$ cat config.mk
export PLATFORM = ihp-sg13g2
export DESIGN_NAME = plot_arbiter_flat
export DESIGN_NICKNAME = d
export VERILOG_FILES = /design/src/rtl/plot_arbiter_if.sv /design/src/rtl/plot_arbiter.sv /design/src/flat_wrapper.sv
export SDC_FILE = /design/constraint.sdc
export NUM_CORES = 1
export LEC_CHECK = 0
export BUFFER_PORTS_ARGS = -buffer_cell sg13g2_buf_2
export CAP_MARGIN = 20
export CORE_MARGIN = 20
export CORE_UTILIZATION = 45
export DETAILED_ROUTE_END_ITERATION = 16
export PLACE_DENSITY = 0.75
export SLEW_MARGIN = 10
export SYNTH_ARGS = -nofsm -noshare
export SYNTH_HDL_FRONTEND = slang
export SYNTH_SLANG_ARGS = --single-unit
$ cat constraint.sdc
create_clock -name clk -period 0.9 [get_ports clk]
set_input_delay 0.045 -clock clk [delete_from_list [all_inputs] [get_ports clk]]
set_output_delay 0.045 -clock clk [all_outputs]
set_load 0.05 [all_outputs]
$ cat src/rtl/plot_arbiter_if.sv
// Bundles the three requester pixel ports and the single VGA pixel output of plot_arbiter.
// master = requester/VGA side, slave = arbiter side.
// Requester i occupies bits [i*W +: W] of each packed coordinate and colour bus.
interface plot_arbiter_if #(
  parameter int X_W = 8,
  parameter int Y_W = 7,
  parameter int C_W = 3
);
  logic [2:0]       req;
  logic [2:0]       pix_valid;
  logic [2:0]       pix_last;
  logic [3*X_W-1:0] x_in;
  logic [3*Y_W-1:0] y_in;
  logic [3*C_W-1:0] colour_in;
  logic             clr_err;
  logic [2:0]       grant;
  logic             busy;
  logic             plot;
  logic [X_W-1:0]   x_out;
  logic [Y_W-1:0]   y_out;
  logic [C_W-1:0]   colour_out;
  logic             timeout_err;

  modport master (
    output req, pix_valid, pix_last, x_in, y_in, colour_in, clr_err,
    input  grant, busy, plot, x_out, y_out, colour_out, timeout_err
  );

  modport slave (
    input  req, pix_valid, pix_last, x_in, y_in, colour_in, clr_err,
    output grant, busy, plot, x_out, y_out, colour_out, timeout_err
  );
endinterface

$ cat src/rtl/plot_arbiter.sv
// Round-robin arbiter granting one of three pixel sources bursts onto a single VGA write port.
// Latency: grant 1 cycle after request in IDLE; accepted pixel appears on plot 1 cycle later.
// Backpressure: non-granted sources wait on req; a watchdog forces release after MAX_BURST cycles.
module plot_arbiter #(
  parameter int X_W       = 8,
  parameter int Y_W       = 7,
  parameter int C_W       = 3,
  parameter int MAX_BURST = 256
) (
  input  logic           clk,
  input  logic           reset_n,
  plot_arbiter_if.slave  bus
);
  localparam int CNT_W = $clog2(MAX_BURST + 1);

  typedef enum logic {IDLE, BURST} state_t;

  state_t           state_q, state_d;
  logic [2:0]       grant_q, grant_d;
  logic [1:0]       last_q, last_d;
  logic [CNT_W-1:0] cnt_q, cnt_d;
  logic             err_q, err_d;
  logic             plot_q, plot_d;
  logic [X_W-1:0]   x_q, x_d, x_sel;
  logic [Y_W-1:0]   y_q, y_d, y_sel;
  logic [C_W-1:0]   c_q, c_d, c_sel;
  logic [1:0]       win_idx, g_idx, cand1, cand2, cand3;
  logic             win_vld;
  logic             accept, last_hit, req_hold;

  function automatic logic [1:0] next_idx(input logic [1:0] i);
    return (i == 2'd2) ? 2'd0 : i + 2'd1;
  endfunction

  // Round-robin pick: scan from the source after the last winner; nearest requester wins.
  always_comb begin
    win_vld = 1'b0;
    win_idx = 2'd0;
    cand1   = next_idx(last_q);
    cand2   = next_idx(cand1);
    cand3   = next_idx(cand2);
    if (bus.req[cand3]) begin win_vld = 1'b1; win_idx = cand3; end
    if (bus.req[cand2]) begin win_vld = 1'b1; win_idx = cand2; end
    if (bus.req[cand1]) begin win_vld = 1'b1; win_idx = cand1; end
  end

  // Decode the granted source and mux its pixel fields; only the granted source is ever seen.
  always_comb begin
    g_idx = 2'd0;
    x_sel = '0;
    y_sel = '0;
    c_sel = '0;
    for (int i = 0; i < 3; i++) begin
      if (grant_q[i]) begin
        g_idx = 2'(i);
        x_sel = bus.x_in[i*X_W +: X_W];
        y_sel = bus.y_in[i*Y_W +: Y_W];
        c_sel = bus.colour_in[i*C_W +: C_W];
      end
    end
  end

  assign accept   = |(bus.pix_valid & grant_q);
  assign last_hit = |(bus.pix_valid & bus.pix_last & grant_q);
  assign req_hold = |(bus.req & grant_q);

  // Next-state and output decode; any release path returns to IDLE, guaranteeing a gap cycle.
  always_comb begin
    state_d = state_q;
    grant_d = grant_q;
    last_d  = last_q;
    cnt_d   = cnt_q;
    plot_d  = 1'b0;
    x_d     = x_q;
    y_d     = y_q;
    c_d     = c_q;
    err_d   = err_q & ~bus.clr_err;
    case (state_q)
      IDLE: begin
        grant_d = 3'b000;
        if (win_vld) begin
          state_d = BURST;
          grant_d = 3'b001 << win_idx;
          cnt_d   = '0;
        end
      end
      BURST: begin
        cnt_d = cnt_q + CNT_W'(1);
        if (accept) begin
          plot_d = 1'b1;
          x_d    = x_sel;
          y_d    = y_sel;
          c_d    = c_sel;
        end
        if (last_hit || !req_hold) begin
          state_d = IDLE;
          grant_d = 3'b000;
          last_d  = g_idx;
        end else if (cnt_q == CNT_W'(MAX_BURST - 1)) begin
          // Watchdog: source overstayed its burst; evict it and flag the error (set beats clear).
          state_d = IDLE;
          grant_d = 3'b000;
          last_d  = g_idx;
          err_d   = 1'b1;
        end
      end
      default: begin
        state_d = IDLE;
        grant_d = 3'b000;
      end
    endcase
  end

  // State and registered outputs; reset abandons any in-flight pixel.
  always_ff @(posedge clk or negedge reset_n) begin
    if (!reset_n) begin
      state_q <= IDLE;
      grant_q <= 3'b000;
      last_q  <= 2'd2;
      cnt_q   <= '0;
      err_q   <= 1'b0;
      plot_q  <= 1'b0;
      x_q     <= '0;
      y_q     <= '0;
      c_q     <= '0;
    end else begin
      state_q <= state_d;
      grant_q <= grant_d;
      last_q  <= last_d;
      cnt_q   <= cnt_d;
      err_q   <= err_d;
      plot_q  <= plot_d;
      x_q     <= x_d;
      y_q     <= y_d;
      c_q     <= c_d;
    end
  end

  assign bus.grant       = grant_q;
  assign bus.busy        = (state_q == BURST);
  assign bus.plot        = plot_q;
  assign bus.x_out       = x_q;
  assign bus.y_out       = y_q;
  assign bus.colour_out  = c_q;
  assign bus.timeout_err = err_q;
endmodule
$ cat src/flat_wrapper.sv
// flat-port wrapper written by rule: the top's interface ports become plain ports
module plot_arbiter_flat 
#(
  parameter int X_W       = 8,
  parameter int Y_W       = 7,
  parameter int C_W       = 3,
  parameter int MAX_BURST = 256
)
  (clk, reset_n, bus_req, bus_pix_valid, bus_pix_last, bus_x_in, bus_y_in, bus_colour_in, bus_clr_err, bus_grant, bus_busy, bus_plot, bus_x_out, bus_y_out, bus_colour_out, bus_timeout_err);
  plot_arbiter_if #(.X_W(X_W), .Y_W(Y_W), .C_W(C_W)) bus_i ();
  input  logic clk;
  input  logic reset_n;
  input wire logic [$bits(bus_i.req)-1:0] bus_req;
  input wire logic [$bits(bus_i.pix_valid)-1:0] bus_pix_valid;
  input wire logic [$bits(bus_i.pix_last)-1:0] bus_pix_last;
  input wire logic [$bits(bus_i.x_in)-1:0] bus_x_in;
  input wire logic [$bits(bus_i.y_in)-1:0] bus_y_in;
  input wire logic [$bits(bus_i.colour_in)-1:0] bus_colour_in;
  input wire logic [$bits(bus_i.clr_err)-1:0] bus_clr_err;
  output wire logic [$bits(bus_i.grant)-1:0] bus_grant;
  output wire logic [$bits(bus_i.busy)-1:0] bus_busy;
  output wire logic [$bits(bus_i.plot)-1:0] bus_plot;
  output wire logic [$bits(bus_i.x_out)-1:0] bus_x_out;
  output wire logic [$bits(bus_i.y_out)-1:0] bus_y_out;
  output wire logic [$bits(bus_i.colour_out)-1:0] bus_colour_out;
  output wire logic [$bits(bus_i.timeout_err)-1:0] bus_timeout_err;
  assign bus_i.req = bus_req;
  assign bus_i.pix_valid = bus_pix_valid;
  assign bus_i.pix_last = bus_pix_last;
  assign bus_i.x_in = bus_x_in;
  assign bus_i.y_in = bus_y_in;
  assign bus_i.colour_in = bus_colour_in;
  assign bus_i.clr_err = bus_clr_err;
  assign bus_grant = bus_i.grant;
  assign bus_busy = bus_i.busy;
  assign bus_plot = bus_i.plot;
  assign bus_x_out = bus_i.x_out;
  assign bus_y_out = bus_i.y_out;
  assign bus_colour_out = bus_i.colour_out;
  assign bus_timeout_err = bus_i.timeout_err;
  plot_arbiter #(.X_W(X_W), .Y_W(Y_W), .C_W(C_W), .MAX_BURST(MAX_BURST)) u_core (.clk(clk), .reset_n(reset_n), .bus(bus_i));
endmodule
==> flow_summary.json, run 1 <==
{
  "status": "complete, but fails checks",
  "violations": "setup timing",
  "synth_top_area_share_pct": 47.5,
  "startpoint": "u_core.bus.grant[1]$_DFFE_PN0P_",
  "core_area_mm2": 0.00742,
  "synth-seq-area-share_pct": 47.5,
  "rows": 22,
  "critical_path_class": "reg2reg",
  "portBuffers": 89,
  "start_util_pct": 48.7,
  "syn_area_mm2": 0.00361,
  "hpwl_mm": 7.17,
  "clock-sinks": 35,
  "holdWs_ns": 0.0707,
  "rsz0062_at_grt": "true",
  "ys_ff_latch": 35,
  "h-tree-depth": 3,
  "worst_slew_pin_slew_ns": 0.196,
  "die_h_um": 130,
  "arrival_ns": 1.06,
  "synthFlopType": "dfrbpq_1",
  "fill_cells": 372,
  "io_pins": 90,
  "maxSlewHeadroom_pct": 92.2,
  "yosys-top-cells-area": "dfrbpq_1, mux2_1, a22oi_1",
  "yosysTopAreaCell": "dfrbpq_1",
  "routed_wirelength_mm": 8.85,
  "avgSynthCellArea_um2": 16.6,
  "cts_tree": "done",
  "place_area_mm2": 0.00476,
  "vias": 2056,
  "wl_per_cell_um": 24.2,
  "synth_fp_nets": 283,
  "ant_nets": 0,
  "hp-class": "in2async",
  "dr.first_iter.drc_count": 95,
  "max_cap_violations": 0,
  "fin_crit_ns": 0.957,
  "path_clk_slew_ns": 0.04,
  "dr.pass1.iters": 4,
  "via_per_inst": 5.62,
  "crit_path_start_kind": "flip-flop",
  "gp_congestion": 0.489,
  "setup_tns_ns": -0.221,
  "regArea_mm2": 0.00173,
  "hold_viol": 0,
  "area_growth_pct": 43.2,
  "worstPathMaxFanout": 4,
  "synthDistinctLibCells": 26,
  "yosysWarnings": 1,
  "clock_latency_ns": 0.23,
  "n_tap_cell": 0,
  "dieArea_mm2": 0.0168,
  "reg2reg_from": "u_core.bus.grant[1]$_DFFE_PN0P_",
  "drive_above_1_share_pct": 38.0,
  "multi_input_area_mm2": 0.00174,
  "track_usage_pct": 6.98,
  "cts-root-buf": "buf_4",
  "final_cell_area_mm2": 0.00517,
  "diodes": 0,
  "skew_ns": 0.00590,
  "slew_viol_final": 0,
  "p_total_mw": 7.00,
  "vdd_drop_max_mv": 13.7,
  "power_density_mw_per_mm2": 1350,
  "clk_path_buf_depth": 2,
  "final_core_util_pct": 69.7,
  "antenna_found_initial": 0,
  "numCtsBuffers": 9,
  "die_w_um": 130,
  "finalSetupViolations": 8,
  "min_period_over_period_pct": 106,
  "end_kind": "flip-flop",
  "grt_start_max_net_pins": 9,
  "setup_slack_ns": -0.0572,
  "cp.required_ns": 1.01,
  "num-nets-final": 427,
  "drv_fanout": 0,
  "first_global_vias": 2015,
  "leakage_nw": 179,
  "fmax_mhz": 1040,
  "grt_pass1_wl_mm": 12.7,
  "drc_errors": 0,
  "netlist_instances": 217,
  "grt_overflow": 0
}
-- critical path, cell delays in order, from the launching register on --
cell	delay [ns]
dfrbpq_2	0.21
a22oi_1	0.07
a21o_1	0.14
a221oi_1	0.13
buf_2	0.13
mux2_1	0.16
-- sequential cells by signal (all words and copies together) (netlist names) --
| register | count |
|---|---|
| u_core.bus.x_out | 8 |
| u_core.bus.busy | 1 |
| u_core.last_q | 2 |
| u_core.cnt_q | 9 |
| u_core.bus.timeout_err | 1 |
| u_core.bus.y_out | 7 |
| u_core.bus.colour_out | 3 |
| u_core.bus.plot | 1 |
| u_core.bus.grant | 3 |
-- layout by cell type, fill, tap and decap left out, types with 8 or more instances in the layout --
cell      instances
nor2_1            8
o21ai_1          25
mux2_1           22
buf_8             8
buf_2            99
nand2_1          21
a22oi_1          21
dfrbpq_2          8
dfrbpq_1         27
nor2b_1          19
inv_1             9
buf_1            37
buf_4            13
-- power breakdown --
group | switching, mW | internal, mW
registers | 0.187 | 2.81
logic | 1.69 | 1.52
clock network | 0.383 | 0.408
-- cells in the mapped netlist, types with 3 or more instances --
cell / n
nor2b_1: 20
a22oi_1: 21
nor2_1: 9
nand2_1: 23
nand3_1: 7
a21o_1: 7
inv_1: 5
nand2b_1: 3
o21ai_1: 25
and3_1: 3
a21oi_1: 9
mux2_1: 22
dfrbpq_1: 35
nor3_1: 3
buf_1: 11
-- layer usage --
metal / part of all wire (%) / wire length (um) / up-vias / global-route usage [%]
Metal4: 3.4 / 305 / 0 / 0
Metal2: 55 / 4830 / 899 / 18.4
Metal5: 0 / 0 / - / 0
Metal1: - / - / 1102 / -
Metal3: 42 / 3710 / 55 / 10.5
-- through the flow --
step,worst slack (ns),cells
6_report,-0.0572,366
5_1_grt,-0.134,366
4_1_cts,-0.0375,362
3_5_place_dp,-0.0424,345
3_3_place_gp,-0.0286,345
2_1_floorplan,-0.169,217
-- timing repair --
action | 4_1_cts | 5_1_grt
pin swaps | 1 | 5
resized for setup | 10 | 26
hold endpoints to repair | 1 | 0
setup endpoints to repair | 26 | 32
hold buffers | 1 | 0
setup buffers | 0 | 4
-- cell type report --
| cell class | instances | area share [%] |
|---|---|---|
| Inverter | 5 | 0.561 |
| Multi-Input combinational cell | 161 | 33.6 |
| Clock inverter | 5 | 0.526 |
| Sequential cell | 35 | 33.4 |
| Clock buffer | 11 | 2.81 |
| Timing Repair Buffer | 149 | 29.1 |
-- final timing paths --
| kind | end | slack (ns) | cells after the start |
|---|---|---|---|
| min | u_core.bus.x_out[6]$_DFFE_PN0P_ | 0.07 | 1 |
| max | u_core.last_q[1]$_DFFE_PN1P_ | -0.06 | 5 |
| max in group asynchronous | u_core.cnt_q[3]$_DFFE_PN0P_ | 0.56 | 2 |
| max reg2reg | u_core.last_q[1]$_DFFE_PN1P_ | -0.06 | 5 |
| min in group clk | u_core.bus.y_out[1]$_DFFE_PN0P_ | 0.10 | 4 |
| min reg2reg | u_core.bus.colour_out[1]$_DFFE_PN0P_ | 0.32 | 1 |
-- cells by family (layout without fill, tap and decap cells) --
group	Yosys count	after routing	synth area share (%)
AND/OR/NAND/NOR	74	74	17.8
multiplexers	22	22	11.1
XOR/XNOR	1	1	0.402
flip-flops	35	35	47.5
buffers and inverters	21	170	5.17
AO/OA/AOI/OAI	64	64	18.1
Power figures use the tool's default switching activity.
==> run 2: changes to the inputs <==
Settings changed: CELL_PAD_IN_SITES_DETAIL_PLACEMENT from default to 1, CELL_PAD_IN_SITES_GLOBAL_PLACEMENT from default to 1, CORE_UTILIZATION 45 to 34, PLACE_DENSITY 0.75 to 0.74.
==> run 2 against run 1 <==
Net effect: largest power group unchanged; register-to-register slack about the same; clock skew grew 0.00092 ns; largest cell class unchanged; flip-flop and latch count unchanged; cell count increased by 0.55%; the flow still finishes with violations (setup timing).
==> flow_summary.json, run 2 (synthesized netlist as in run 1, its figures left out) <==
{
  "crit_family": "compound AO/OA/AOI/OAI gates",
  "holdWs_ns": 0.0455,
  "die_h_um": 143,
  "dr.first_iter.drc_count": 127,
  "dr_wl_metal3_mm": 4.77,
  "clk_path_buf_depth": 2,
  "end_kind": "flip-flop",
  "final_cell_area_mm2": 0.00520,
  "setup_slack_ns": -0.0677,
  "fmax_mhz": 1030,
  "grt_pass1_wl_mm": 15.5,
  "cp_cell_sequence": "buf_1, a22oi_1, a21oi_2, buf_8, mux2_1",
  "dr.pass1.iters": 4,
  "numCtsBuffers": 9,
  "power_density_mw_per_mm2": 1370,
  "slew_viol_final": 0,
  "hold_viol": 0,
  "die_w_um": 143,
  "finalSetupViolations": 25,
  "rows": 26,
  "dieArea_mm2": 0.0205,
  "diodes": 0,
  "place_area_mm2": 0.00474,
  "track_usage_pct": 7.00,
  "start_util_pct": 35.8,
  "drive_above_1_share_pct": 37.2,
  "reg2reg_from": "u_core.bus.grant[0]$_DFFE_PN0P_",
  "final_core_util_pct": 51.5,
  "wl_per_cell_um": 28.7,
  "first_global_vias": 2265,
  "finalNonFillerCells": 368,
  "hpwl_mm": 8.46,
  "r2r_end": "u_core.bus.y_out[4]$_DFFE_PN0P_",
  "arrival_ns": 1.08,
  "vias": 2068,
  "critPathMaxStageDelay_ns": 0.22,
  "top_layer_used": "Metal4",
  "leakage_nw": 305,
  "metal2_length_mm": 5.74,
  "fin_crit_ns": 0.968,
  "drv_fanout": 0,
  "critPathBufInv": 2,
  "worst_slew_pin_slew_ns": 0.244,
  "hp-class": "in2async",
  "regMostFlops": "u_core.cnt_q",
  "violations": "setup timing",
  "vdd_drop_max_mv": 17.1,
  "clock_latency_ns": 0.23,
  "path_clk_slew_ns": 0.04,
  "mostFrequentLayoutCell": "buf_2",
  "antenna_found_initial": 0,
  "grt_start_max_net_pins": 9,
  "largest_reg_flops": 9,
  "h-tree-depth": 3,
  "maxSlewHeadroom_pct": 90.3,
  "num-nets-final": 429,
  "wl_metal4_um": 55,
  "status": "complete, but fails checks",
  "rrSetupSlack_ns": -0.07,
  "ant_nets": 0,
  "rsz0062_at_grt": "true",
  "cp_slowest_cell": "dfrbpq_2",
  "worstPathMaxFanout": 8,
  "skew_ns": 0.00682,
  "placed_cells": 345,
  "io_pins": 90,
  "max_cap_violations": 0,
  "final_cell_mix": "buf_2, buf_1, dfrbpq_1",
  "via_per_inst": 5.62,
  "cts_tree": "done",
  "ff2ff_path_depth": 5,
  "core_area_mm2": 0.0101,
  "routed_wirelength_mm": 10.6,
  "cts-root-buf": "buf_4",
  "portBuffers": 89,
  "min_period_over_period_pct": 108,
  "n_tap_cell": 0,
  "drc_errors": 0,
  "crit_path_start_kind": "flip-flop",
  "clock-sinks": 35,
  "area_growth_pct": 43.9,
  "grt_overflow": 0,
  "gp_congestion": 0.515,
  "cp.required_ns": 1.01,
  "critical_path_class": "reg2reg"
}
## run 2: cell types whose count changed in the layout (fill, tap and decap cells not counted)
cell / previous run / this run
buf_4: 13 / 11
buf_2: 99 / 96
nor2b_1: 19 / 18
a21oi_1: 7 / 8
a21oi_2: 2 / 1
nor2b_2: 1 / 2
nor3_1: 3 / 1
buf_8: 8 / 9
nor3_2: 1 / 3
buf_1: 37 / 43
## run 2: per-layer routing
| layer | global-route usage (%) | vias to the layer above |
|---|---|---|
| Metal5 | 0 | - |
| Metal3 | 11.0 | 13 |
| Metal1 | - | 1103 |
| Metal4 | 0 | 0 |
| Metal2 | 17.9 | 952 |
## run 2: report_power, final
| part | switching (mW) | total (mW) | internal (mW) |
|---|---|---|---|
| clock network | 0.400 | 0.808 | 0.408 |
| registers | 0.190 | 3.00 | 2.81 |
| logic | 1.79 | 3.31 | 1.52 |
## run 2: metrics by stage
step | power (mW) | setup TNS, ns | setup WS (ns)
global placement | 5.83 | -0.548 | -0.0575
CTS | 7.01 | -0.794 | -0.0657
floorplan | 5.02 | -0.889 | -0.169
global route | 7.47 | -2.79 | -0.122
finish | 7.12 | -1.28 | -0.0677
detailed placement | 5.90 | -1.36 | -0.103
## run 2: layout make-up
cell class | count | area [um^2]
Clock buffer | 11 | 145
Clock inverter | 5 | 27.2
Fill cell | 723 | 4900
Inverter | 5 | 29.0
Multi-Input combinational cell | 161 | 1750
Sequential cell | 35 | 1730
Timing Repair Buffer | 151 | 1520
## run 2: what timing repair did
item / 4_1_cts / 5_1_grt
pin swaps: 3 / 11
setup buffers: 1 / 5
gates resized for setup: 21 / 11
endpoints found under the hold margin: 1 / 0
endpoints found under the setup margin: 26 / 35
hold buffers: 1 / 0
## run 2: worst max-delay path by stage
stage	depth (start not counted)	slack (ns)	to	startpoint
floorplan	5	-0.17	u_core.last_q[1]$_DFFE_PN1P_	u_core.bus.grant[0]$_DFFE_PN0P_
global placement	7	-0.06	u_core.bus.y_out[1]$_DFFE_PN0P_	u_core.bus.grant[1]$_DFFE_PN0P_
detailed placement	6	-0.10	u_core.bus.y_out[3]$_DFFE_PN0P_	u_core.bus.grant[0]$_DFFE_PN0P_
CTS	5	-0.07	u_core.last_q[1]$_DFFE_PN1P_	u_core.bus.grant[1]$_DFFE_PN0P_
global route	5	-0.12	u_core.bus.y_out[6]$_DFFE_PN0P_	u_core.bus.grant[0]$_DFFE_PN0P_
finish	5	-0.07	u_core.bus.y_out[4]$_DFFE_PN0P_	u_core.bus.grant[0]$_DFFE_PN0P_
